File: config.mk
export PLATFORM = asap7
export DESIGN_NAME = mem_wb_stage
export DESIGN_NICKNAME = d
export VERILOG_FILES = /design/src/rtl/riscv_pkg.sv /design/src/rtl/load_align.sv /design/src/rtl/mem_wb_stage.sv
export SDC_FILE = /design/constraint.sdc
export NUM_CORES = 1
export LEC_CHECK = 0
export ABC_AREA = 1
export BUFFER_PORTS_ARGS = -buffer_cell BUFx4_ASAP7_75t_R
export CORE_MARGIN = 1
export CORE_UTILIZATION = 55
export CORNER = BC
export CTS_BUF_LIST = BUFx16f_ASAP7_75t_R
export DETAILED_ROUTE_END_ITERATION = 8
export PLACE_DENSITY = 0.82
export SETUP_SLACK_MARGIN = 10.0
export SLEW_MARGIN = 20
export SYNTH_ARGS = -nofsm -noshare
export SYNTH_HDL_FRONTEND = slang
export SYNTH_SLANG_ARGS = --single-unit
File: constraint.sdc
# times in ps, capacitances in fF
create_clock -name clk -period 320 [get_ports clk]
set_clock_uncertainty 15 [all_clocks]
set_input_delay 64 -clock clk [delete_from_list [all_inputs] [get_ports clk]]
set_output_delay 64 -clock clk [all_outputs]
set_load 1 [all_outputs]
File: src/rtl/riscv_pkg.sv
// rtl/riscv_pkg.sv - shared writeback-select and load funct3 encodings
package riscv_pkg;

    localparam logic [1:0] WB_SEL_ALU  = 2'b00;
    localparam logic [1:0] WB_SEL_LOAD = 2'b01;
    localparam logic [1:0] WB_SEL_PC4  = 2'b10;

    localparam logic [2:0] F3_LB  = 3'b000;
    localparam logic [2:0] F3_LH  = 3'b001;
    localparam logic [2:0] F3_LW  = 3'b010;
    localparam logic [2:0] F3_LBU = 3'b100;
    localparam logic [2:0] F3_LHU = 3'b101;

endpackage

File: src/rtl/load_align.sv
// rtl/load_align.sv - combinational byte/halfword extraction and extension of a load word
module load_align
    import riscv_pkg::*;
(
    input  logic [2:0]  i_funct3,
    input  logic [1:0]  i_offset,
    input  logic [31:0] i_word,
    output logic [31:0] o_data
);

    logic [7:0]  w_byte;
    logic [15:0] w_half;

    always_comb begin
        w_byte = i_word[7:0];
        case (i_offset)
            2'd1:    w_byte = i_word[15:8];
            2'd2:    w_byte = i_word[23:16];
            2'd3:    w_byte = i_word[31:24];
            default: w_byte = i_word[7:0];
        endcase
        // Halfword loads ignore offset[0]; misalignment is not trapped here
        w_half = i_offset[1] ? i_word[31:16] : i_word[15:0];
    end

    always_comb begin
        o_data = i_word;
        case (i_funct3)
            F3_LB:   o_data = {{24{w_byte[7]}}, w_byte};
            F3_LH:   o_data = {{16{w_half[15]}}, w_half};
            F3_LBU:  o_data = {24'd0, w_byte};
            F3_LHU:  o_data = {16'd0, w_half};
            default: o_data = i_word;
        endcase
    end

endmodule

File: src/rtl/mem_wb_stage.sv
// rtl/mem_wb_stage.sv - MEM/WB pipeline register with load alignment and retire counter
// Optional WB_BYPASS_EN adds write-then-read forwarding onto two register read ports.
module mem_wb_stage
    import riscv_pkg::*;
#(
    parameter int INSTRET_W = 64
) (
    input  logic                 clk,
    input  logic                 rst,
    input  logic                 stall,
    input  logic                 flush,
    input  logic                 m_valid,
    input  logic                 m_reg_write,
    input  logic [4:0]           m_rd_addr,
    input  logic [2:0]           m_funct3,
    input  logic [1:0]           m_wb_sel,
    input  logic [31:0]          m_alu_result,
    input  logic [31:0]          m_load_word,
    input  logic [31:0]          m_pc_plus4,
`ifdef WB_BYPASS_EN
    input  logic [4:0]           rs1_addr,
    input  logic [4:0]           rs2_addr,
    input  logic [31:0]          rs1_rdata,
    input  logic [31:0]          rs2_rdata,
    output logic [31:0]          rs1_fwd,
    output logic [31:0]          rs2_fwd,
`endif
    output logic                 rf_we,
    output logic [4:0]           rf_rd_addr,
    output logic [31:0]          rf_rd_data,
    output logic                 wb_valid,
    output logic [INSTRET_W-1:0] instret
);

    logic                 r_wb_valid;
    logic                 r_fresh;
    logic                 r_reg_write;
    logic [4:0]           r_rd_addr;
    logic [31:0]          r_rd_data;
    logic [INSTRET_W-1:0] r_instret;

    logic [31:0] w_load_data;
    logic [31:0] w_wb_data;
    logic        w_retire;

    load_align u_load_align (
        .i_funct3 (m_funct3),
        .i_offset (m_alu_result[1:0]),
        .i_word   (m_load_word),
        .o_data   (w_load_data)
    );

    always_comb begin
        w_wb_data = m_alu_result;
        case (m_wb_sel)
            WB_SEL_LOAD: w_wb_data = w_load_data;
            WB_SEL_PC4:  w_wb_data = m_pc_plus4;
            default:     w_wb_data = m_alu_result;
        endcase
    end

    // fresh limits each instruction to one write and one count while stalled
    assign w_retire = r_wb_valid & r_fresh;

    always_ff @(posedge clk or posedge rst) begin
        if (rst) begin
            r_wb_valid  <= 1'b0;
            r_fresh     <= 1'b0;
            r_reg_write <= 1'b0;
            r_rd_addr   <= 5'd0;
            r_rd_data   <= 32'd0;
            r_instret   <= '0;
        end else begin
            if (w_retire)
                r_instret <= r_instret + {{(INSTRET_W-1){1'b0}}, 1'b1};
            if (flush) begin
                r_wb_valid <= 1'b0;
                r_fresh    <= 1'b0;
            end else if (!stall) begin
                r_wb_valid  <= m_valid;
                r_fresh     <= m_valid;
                r_reg_write <= m_reg_write;
                r_rd_addr   <= m_rd_addr;
                r_rd_data   <= w_wb_data;
            end else begin
                r_fresh <= 1'b0;
            end
        end
    end

    assign rf_we      = w_retire & r_reg_write & (r_rd_addr != 5'd0);
    assign rf_rd_addr = r_rd_addr;
    assign rf_rd_data = r_rd_data;
    assign wb_valid   = r_wb_valid;
    assign instret    = r_instret;

`ifdef WB_BYPASS_EN
    assign rs1_fwd = (rf_we && rs1_addr != 5'd0 && rs1_addr == r_rd_addr) ? r_rd_data : rs1_rdata;
    assign rs2_fwd = (rf_we && rs2_addr != 5'd0 && rs2_addr == r_rd_addr) ? r_rd_data : rs2_rdata;
`endif

endmodule

==> results.md, run 1 <==
* Outcome: completed
* Sw frac at 31.5%
* RSZ-0062 raised after global routing: false
* Final nets at 1223
* Vias per inst at 6.76
* Share of synthesized flip-flops with an asynchronous set or reset at 100%
* DRT iter0 DRCs at 166
* Max Cap Viol at 0
* Count of cell types in the netlist at 37
* Syn avg cell area at 0.135 um^2
* Comb pwr share at 25.5%
* CTS H-tree depth at 3
* Fillcell total at a little over 1000
* Largest net degree at the start of global routing at 42
* Switch Pwr at 0.000366 W
* Sink Count at 104
* Flops & latches, synth at 104
* Crit path capture type: flip-flop
* DRC at 0
* Clk buf depth at 2
* Drt pass-1 iters at 6
* Pleak at 71.1 nW
* Seq/Total Area, Yosys at ~37%
* Drt wl/cell at 2.03 um
* Largest family of logic cells by synthesized area: simple AND/OR/NAND/NOR gates
* CTS tree: done
* Final period util at 83.0%
* Antenna-violating nets left at 0
* Register Area at 39.4 um^2
* First-pass GRT wire length at 3990 um
* Fin Setup TNS at 0 ps
* Yosys warns at 1
* XOR/XNOR share of the synthesized area at 6.76%
* Maximum VDD drop at 0.00428 V
* CTS resizes at 0
* Compound-gate portion of the synthesized area at between 20% and 30%
* Hold Crit Class: flip-flop to flip-flop
* Slew Viols, Final at 0
* Critical Path Fanout Max at 16
* P_int at 0.000794 W
* Core area at 192 um^2
* # diodes at 0
* Clock latency on the worst-skew pair at 39 ps
* CTS Hold Buffers Added at 0
* Die Y at approximately 16 um
* Max Fclk at roughly 3.8 GHz
* Mapped Cells at 798
* I/O Pins at 215
* Syn Std Cell Area at 107 um^2
* DP Cell Count at 1202
* Clock tree root driver cell: BUFx16f
* PortBufs at between 200 and 250
* All-Layer GR Usage at 11.9%
* Starting Density at 56.0%
* CTS Buf Count at 9
* Congestion Overflow GR at 0
* Clock power share at 40.4%
* Non-Filler Instances at 1218
* Slew HR at approximately 67%
* HPWL Detailed at 2050 um
* Post CTS Setup Buffer Count at 0
* Placer Congestion at roughly 0.61
* Die width at 16.0 um
* Cell row count at 51
* Final hold viol count at 0
* P per Cell Area at 8340 nW/um^2
* Area share of fa/ha/maj cells after synthesis at 0%
* Critical path startpoint category: flip-flop
* Critical Path RT at around 330 ps
* Layout cell share with drive strength beyond 1 at 33.9%
* Die ar. at about 260 um^2
* Area delta synth->final at 29.6%
* Multi-input gate area at 59.9 um^2
* Simple-Gate Fraction of Synth Area at 28.9%
* CP arrival at 273 ps
* Worst-Margin Slew at 105 ps
* Vias in the first global route at 7945
* Routed WL at ~2500 um
* WS Path Type: flip-flop to flip-flop
* Sequential Power Share at 34.1%
* Vias at ~8000
* Worst-path clk slew at 13 ps
* Post-layout minimum cycle time at 266 ps
* Final setup vio count at 0
* Top_reg_cell synth: DFFASRHQNx1
-- synthesized netlist by cell type (16+ instances only) --
cell         count  share of area, %
NOR2x1         125                10
AO21x1          22               1.8
DFFASRHQNx1    104                37
OA21x2          17               1.6
NAND2x1         71               5.8
AND2x2          52               4.2
INVx1          132               5.4
BUFx2           21               1.4
AND3x1          17               1.4
OR4x1           16               1.5
OAI21x1         33               3.6
AOI21x1         31               3.4
AOI221x1        30               5.7
XOR2x2          42               6.3
-- placed cells by master, fill, tap and decap left out, drive strengths merged, types with 3 or more instances in the layout --
cell type	netlist	layout
BUF	25	233
INV	134	141
NOR2	133	133
DFFASRHQN	104	104
TIEHI	1	104
NAND2	77	77
AND2	52	52
XOR2	45	45
OAI21	33	33
AOI21	31	31
AOI221	30	30
AO21	22	22
OA21	17	17
AND3	17	17
OR4	16	16
AND4	13	13
AOI22	9	9
NAND3	9	9
AO221	7	7
AO22	6	6
NOR3	6	6
OA22	5	5
OA211	3	3
-- path summary, 6_finish.rpt --
path,startpoint,slack (ps),depth (start not counted),end
worst max-delay path,wb_valid$_DFFE_PP0P_,54,9,instret[36]$_DFFE_PP0P_
worst min-delay path,rf_rd_data[15]$_DFFE_PP0P_,25,1,rf_rd_data[15]$_DFFE_PP0P_
worst max register to register,wb_valid$_DFFE_PP0P_,54,9,instret[36]$_DFFE_PP0P_
worst min register to register,rf_rd_data[15]$_DFFE_PP0P_,25,1,rf_rd_data[15]$_DFFE_PP0P_
max in group asynchronous,rst,177,3,instret[34]$_DFFE_PP0P_
min in group asynchronous,rst,31,2,instret[2]$_DFFE_PP0P_
-- power groups by stage --
| stage | Sequential (W) | Combinational [W] | Clock (W) |
|---|---|---|---|
| 2_1_floorplan | 0.000402 | 0.000167 | 0 |
| 3_3_place_gp | 0.000402 | 0.000294 | 0 |
| 3_5_place_dp | 0.000402 | 0.000296 | 0 |
| 4_1_cts | 0.000396 | 0.000296 | 0.000472 |
| 5_1_grt | 0.000398 | 0.000309 | 0.000486 |
| 6_report | 0.000396 | 0.000295 | 0.000469 |
-- cells by family (layout without fill, tap and decap cells) --
logic type / count (synthesis) / in the layout
AO/OA/AOI/OAI: 164 / 164
AND/OR/NAND/NOR: 325 / 325
other: 1 / 104
buffers and inverters: 159 / 374
XOR/XNOR: 45 / 45
flip-flops: 104 / 104
-- critical path: stages, from the launching register on --
cell         delay (ps)
DFFASRHQNx1          52
NOR2x2               29
INVx8                18
NOR2x2               22
NAND3x2              15
NOR2x2               16
NAND2x2              21
NOR2x2               20
AND2x2               23
NOR2x1                7
-- area by class of cell --
| type | count | share of cell area (%) |
|---|---|---|
| inverter | 134 | 4.32 |
| multi-input combinational | 534 | 43.0 |
| tap | 102 | 2.14 |
| clock buffer | 9 | 2.08 |
| clock inverter | 7 | 0.398 |
| timing repair buffer | 224 | 16.4 |
| tie | 104 | 3.27 |
| sequential | 104 | 28.3 |
-- flip-flops by register name, indices dropped and copies added (netlist names) --
name / count
r_reg_write: 1
rf_rd_data: 32
instret: 64
wb_valid: 1
r_fresh: 1
rf_rd_addr: 5
-- stage by stage --
stage	area (um^2)	power (W)	hold WS [ps]	worst slack [ps]	util, %
after global routing	139	0.00119	24.6	44.6	72.5
after global placement	136	0.000696	24.3	58.3	70.7
after floorplan	112	0.000569	23.3	49.7	-
final	139	0.00116	24.8	54.2	72.5
after CTS	139	0.00117	25.0	58.3	72.5
after detailed placement	136	0.000698	24.5	56.1	70.7
-- per-layer routing --
| layer | routed length, um | track usage (%) | part of all wire, % |
|---|---|---|---|
| M2 | 804 | 24.5 | 33 |
| M4 | 304 | 5.10 | 12 |
| M6 | 0 | 0 | 0 |
| M7 | 0 | 0 | 0 |
| M5 | 148 | 4.93 | 6.0 |
| M3 | 1210 | 24.1 | 49 |
Power figures use the tool's default switching activity.
==> run 2: changes to the inputs <==
==> constraint.sdc (replaced) <==
# times in ps, capacitances in fF
create_clock -name clk -period 245 [get_ports clk]
set_clock_uncertainty 15 [all_clocks]
set_input_delay 49 -clock clk [delete_from_list [all_inputs] [get_ports clk]]
set_output_delay 49 -clock clk [all_outputs]
set_load 1 [all_outputs]
==> run 2 against run 1 <==
  * Clock power rose by 35%
  * Critical path depth fell by 1
  * Worst setup slack got worse by 44 ps
  * Cell area rose by 3.4%
  * Non-clock buffer count rose by 46
  * Worst hold slack got worse by 12 ps
  * Sequential power rose by 29%
  * Via count rose by 1.0%
  * Total power rose by 35%
  * First-iteration DRC count did not move
  * Maximum frequency rose by 13%
  * Final cell count rose by 3.8%
==> results.md, run 2 (synthesis gave the netlist of run 1 again) <==
* CTS Hold Buffers Added at 0
* P per Cell Area at about 11000 nW/um^2
* CP bufs+invs at 1
* Maximum VDD drop at 0.00703 V
* Max Cap Viol at 0
* Die ar. at between 200 and 300 um^2
* Max Fclk at 4.27 GHz
* Critical path startpoint category: flip-flop
* # diodes at 0
* CTS H-tree depth at 3
* CTS tree: done
* Final period util at 95.7%
* Hold Path End: rf_rd_addr[0]$_DFFE_PP0P_
* Slew Viols, Final at 0
* I/O Pins at roughly 220
* Max reg flops at 64
* Pleak at between 70 and 80 nW
* Die width at 16.0 um
* Cell row count at 51
* All-Layer GR Usage at 11.9%
* Utilization after layout at 75.0%
* Final hold viol count at 0
* Die Y at 16.0 um
* Layout cell share with drive strength beyond 1 at about 37%
* Critical R2R Launch: instret[8]$_DFFE_PP0P_
* Final nets at 1269
* Critical Path RT at around 250 ps
* Vias in the first global route at 7976
* CP arrival at around 240 ps
* Commonest non-fill, non-tap cells in the layout: 214 x BUFx4, 132 x INVx1, 125 x NOR2x1
* Critical path's largest stage delay at 45 ps
* Hold Worst Slack at 12.7 ps
* Slew HR at around 45%
* Worst-Margin Slew at 177 ps
* Core area at 192 um^2
* Slowest-stage cell, CP: DFFASRHQNx1
* Hold Crit Class: input pin to flip-flop
* Reg2reg setup slack at 11 ps
* DRT iter0 DRCs at 166
* Congestion Overflow GR at 0
* Antenna-violating nets left at 0
* Placer Congestion at 0.608
* Final setup vio count at 0
* R2r endpoint: instret[43]$_DFFE_PP0P_
* Starting Density at 56.0%
* CTS Buf Count at 9
* Pre-CTS setup slack at 6.60 ps
* Sink Count at 104
* Area delta synth->final at 34.0%
* Drt pass-1 iters at 4
* Clk buf depth at 2
* RSZ-0062 raised after global routing: true
* Top delay family on crit path: simple AND/OR/NAND/NOR gates
* Drt wl/cell at 1.99 um
* Routed WL at 2510 um
* DRC at 0
* Crit path capture type: flip-flop
* Post-layout minimum cycle time at 234 ps
* Vias per inst at 6.58
* Crit-path cells: NOR2x1 > AND2x2 > INVx1 > NOR3x2 > NAND2x2 > NOR2x2 > NAND2x1 > XOR2x2
* Largest net degree at the start of global routing at 75
* Worst setup margin at 10.6 ps
* WS Path Type: flip-flop to flip-flop
* Clock latency on the worst-skew pair at 41 ps
* Hold_sp: m_rd_addr[0]
* Outcome: completed
* First-pass GRT wire length at 3930 um
* Worst-path clk slew at about 12 ps
* Path depth of the worst reg2reg path at 8
* Fin Setup TNS at 0 ps
* Vias at just over 8000
* Hold Path Depth at 2
* Clock tree root driver cell: BUFx16f
* Commonest non-fill, non-tap cell in the layout: BUFx4
* Finished Cell Area at 144 um^2
* Placed Area at 137 um^2
* PortBufs at approximately 210
* HPWL Detailed at around 2000 um
* Critical Path Fanout Max at 6
run 2: worst max path at each step:
stage / slack [ps] / startpoint / cells past startpoint / endpoint
after floorplan: 12 / instret[1]$_DFFE_PP0P_ / 8 / instret[63]$_DFFE_PP0P_
after global placement: 8 / instret[2]$_DFFE_PP0P_ / 7 / instret[43]$_DFFE_PP0P_
after detailed placement: 7 / instret[2]$_DFFE_PP0P_ / 7 / instret[43]$_DFFE_PP0P_
after CTS: 10 / wb_valid$_DFFE_PP0P_ / 4 / rf_we
after global routing: 5 / instret[10]$_DFFE_PP0P_ / 8 / instret[43]$_DFFE_PP0P_
final: 11 / instret[8]$_DFFE_PP0P_ / 8 / instret[43]$_DFFE_PP0P_
run 2: power breakdown:
group / internal (W) / switching (W)
Clock: 0.000353 / 0.000278
Sequential: 0.000486 / 0.0000246
Combinational: 0.000223 / 0.000196
run 2: final cells by class:
class / count / area [um^2]
well taps: 102 / 2.97
tie cells: 104 / 4.55
multi-input cells: 534 / 60.0
inverters: 134 / 6.01
clock inverters: 7 / 1.06
clock buffers: 9 / 2.89
fillers: 1036 / 47.9
repair buffers: 270 / 27.0
flip-flops and latches: 104 / 39.4
run 2: what timing repair did:
action	CTS	global route
setup buffers	9	18
resized for setup	0	2
pin swaps	1	8
cloned	0	0
hold endpoints to repair	0	0
setup endpoints to repair	10	13
run 2: per-stage QoR:
step,total power (W),cells
2_1_floorplan,0.000742,901
3_3_place_gp,0.000925,1221
3_5_place_dp,0.000928,1221
4_1_cts,0.00156,1246
5_1_grt,0.00160,1264
6_report,0.00156,1264
run 2: worst reg2reg max path, stage by stage, from the launching register on:
cell and delay [ps]:
DFFASRHQNx1 45, NOR2x1 16, AND2x2 25, INVx1 22, NOR3x2 23, NAND2x2 22, NOR2x2 14, NAND2x1 11
XOR2x2 25
run 2: layer usage:
| metal | vias up | GRT usage, % | wire, um |
|---|---|---|---|
| M7 | - | 0 | 0 |
| M6 | 0 | 0 | 0 |
| M5 | 0 | 3.75 | 105 |
| M4 | 125 | 5.81 | 312 |
| M3 | 541 | 24.7 | 1280 |
| M2 | 4453 | 23.8 | 814 |
| M1 | 3200 | - | - |
==> run 3: changes to the inputs <==
--- a/config.mk
+++ b/config.mk
@@ -5,14 +5,13 @@
 export SDC_FILE = /design/constraint.sdc
 export NUM_CORES = 1
 export LEC_CHECK = 0
-export ABC_AREA = 1
 export BUFFER_PORTS_ARGS = -buffer_cell BUFx4_ASAP7_75t_R
 export CORE_MARGIN = 1
-export CORE_UTILIZATION = 55
+export CORE_UTILIZATION = 53
 export CORNER = BC
 export CTS_BUF_LIST = BUFx16f_ASAP7_75t_R
 export DETAILED_ROUTE_END_ITERATION = 8
-export PLACE_DENSITY = 0.82
+export PLACE_DENSITY = 0.81
 export SETUP_SLACK_MARGIN = 10.0
 export SLEW_MARGIN = 20
 export SYNTH_ARGS = -nofsm -noshare
==> run 3 against run 2 <==
  * Maximum frequency shrank 17%
  * Combinational power is essentially flat
  * Non-clock buffer count grew 40
  * Worst setup slack lost 47 ps
  * Critical path depth is the same
  * Register-to-register slack lost 47 ps
  * The flow now finishes with violations (setup timing)
  * Synthesized cell count shrank 19%
  * Largest power group unchanged
  * Critical path type unchanged
  * Clock power shrank 1%
  * First-iteration DRC count grew 44%
  * Critical endpoint is now instret[49]$_DFFE_PP0P_
  * Clock-buffer cell count is the same
==> results.md, run 3 <==
* CTS tree: done
* Top-count cell post-synth: INVx1
* DRC at 0
* Vias at 7682
* Synth cell count leaders: 114 x INVx1, 104 x DFFASRHQNx1, 72 x OA21x2
* Antenna-violating nets left at 0
* Top_reg_cell synth: DFFASRHQNx1
* Worst-Margin Slew at 92.6 ps
* CP arrival at 289 ps
* Max reg flops at 64
* Maximum VDD drop at 0.00521 V
* Mapped Cells at 650
* Failing checks: setup timing
* Clock tree root driver cell: BUFx16f
* Final period util at 115%
* Sink Count at around 100
* Congestion Overflow GR at 0
* Hold Crit Class: input pin to async pin
* Syn Std Cell Area at 89.7 um^2
* Final hold viol count at 0
* Register Area at 39.4 um^2
* Layout cell share with drive strength beyond 1 at 49.8%
* Core area at around 160 um^2
* # diodes at 0
* HPWL Detailed at 1910 um
* Multi-input gate area at between 40 and 50 um^2
* Slew Viols, Final at 0
* Commonest non-fill, non-tap cell in the layout: BUFx4
* Final setup vio count at 44
* Count of cell types in the netlist at 31
* Fin Setup TNS at -911 ps
* DP Cell Count at 1110
* Clk buf depth at 2
* First-pass GRT wire length at around 3700 um
* Non-Filler Instances at 1143
* Clock latency on the worst-skew pair at around 39 ps
* Drt pass-1 iters at 4
* Worst setup margin at -36.1 ps
* Commonest non-fill, non-tap cells in the layout: 213 x BUFx4, 113 x INVx1, 104 x DFFASRHQNx1, 104 x TIEHIx1, 87 x BUFx3
* Placer Congestion at 0.596
* Outcome: finished, violations left
* Critical path startpoint category: flip-flop
* Worst-path clk slew at about 11 ps
* I/O Pins at 215
* Fillcell total at 815
* Pwr Total at approximately 0.0015 W
* Most Crowded Layer GR: M2
* Die width at between 15 and 20 um
* Die Y at 15.0 um
* Critical Path Fanout Max at 5
* P per Cell Area at 11900 nW/um^2
* DRT iter0 DRCs at 239
* Seq/Total Area, Yosys at 44.0%
* CTS H-tree depth at 3
* Die ar. at 225 um^2
* Top cells by area, synth: DFFASRHQNx1 44%, OA21x2 8.2%, AO21x1 6.7%
* Reg2reg setup slack at -36 ps
* Vias per inst at approximately 6.7
* CTS Buf Count at 9
* Share of synthesized flip-flops with an asynchronous set or reset at 100%
* GR Util M3 at between 20% and 30%
* Crit path capture type: flip-flop
* Post-layout minimum cycle time at 281 ps
* GR M4 Demand/Resource at 5.06%
* Syn avg cell area at 0.138 um^2
* Max Cap Viol at 0
* Yosys warns at 1
* Cell row count at 47
* Largest net degree at the start of global routing at 59
* Flops & latches, synth at around 100
* Max Fclk at 3.56 GHz
* GR Util M2 at 27.6%
* Cell taking the most area after synthesis: DFFASRHQNx1
* Vias in the first global route at 7477
* Pleak at 80.9 nW
* Area delta synth->final at 44.3%
* Routed WL at 2350 um
* Critical Path RT at between 200 and 300 ps
* PortBufs at 214
* All-Layer GR Usage at 12.6%
* Final nets at ~1200
* Starting Density at 54.5%
* WS Path Type: flip-flop to flip-flop
* Slew HR at 71.1%
* Drt wl/cell at 2.06 um
* Share of the synthesized area in the top cell type at 44.0%
* RSZ-0062 raised after global routing: true
-- run 3: cell types whose count changed after synthesis, sizes merged, moves of 45 or more --
cell / previous run / this run
AO21: 22 / 69
NOR2: 133 / 9
NAND2: 77 / 6
OA21: 17 / 72
OR3: 0 / 57
XOR2: 45 / 0
-- run 3: layout make-up --
class,instances,area share (%)
Clock inverter,7,0.665
Tap cell,94,2.12
Clock buffer,9,2.23
Inverter,114,3.88
Sequential cell,104,30.5
Multi-Input combinational cell,401,33.3
Timing Repair Buffer,310,23.8
Tie cell,104,3.52
-- run 3: logic make-up (layout without fill, tap and decap cells) --
family / after synthesis / count (layout) / share of synthesized area [%]
buf+inv: 144 / 440 / 8.16
other cells: 1 / 104 / 0.0488
flops: 104 / 104 / 44.0
simple gates: 156 / 156 / 15.8
xor+xnor: 42 / 42 / 7.61
compound gates: 203 / 203 / 24.4
-- run 3: repair_timing --
action,in CTS,in global routing
setup buffers,8,10
hold buffers,0,0
setup endpoints to repair,45,47
resized for setup,4,12
pin swaps,15,17
-- run 3: final timing paths --
check,depth (start not counted),to,start
max,8,instret[49]$_DFFE_PP0P_,instret[2]$_DFFE_PP0P_
min in group clk,2,wb_valid$_DFFE_PP0P_,flush
min,2,instret[49]$_DFFE_PP0P_,rst
max reg2reg,8,instret[49]$_DFFE_PP0P_,instret[2]$_DFFE_PP0P_
max in group asynchronous,3,rf_rd_data[20]$_DFFE_PP0P_,rst
min reg2reg,1,rf_rd_data[7]$_DFFE_PP0P_,rf_rd_data[7]$_DFFE_PP0P_
-- run 3: routing by layer --
metal	vias up	routed length, um
M1	2861	-
M2	4100	775
M3	612	1160
M4	109	322
M5	0	96
M6	0	0
M7	-	0
-- run 3: per-stage QoR --
step	util [%]	cell area, um^2	setup WS [ps]	hold WS, ps
6_report	78.6	129	-36.1	12.7
5_1_grt	78.6	129	-41.7	12.3
4_1_cts	77.9	128	-37.0	11.7
3_5_place_dp	75.1	123	-35.7	23.3
3_3_place_gp	75.1	123	-31.6	23.2
2_1_floorplan	-	94.2	-58.6	21.9
-- run 3: worst max-delay path, stage by stage (launching register included) --
cell and delay, ps:
DFFASRHQNx1 43, OR5x1 38, OR4x1 30, OR4x1 30, BUFx3 19, OR3x2 28, OR2x6 21, OR4x1 30
XNOR2x1 12
-- run 3: where the power goes --
group          internal (W)  switching, W
Combinational      0.000245      0.000174
Clock              0.000353      0.000271
Sequential         0.000484     0.0000172
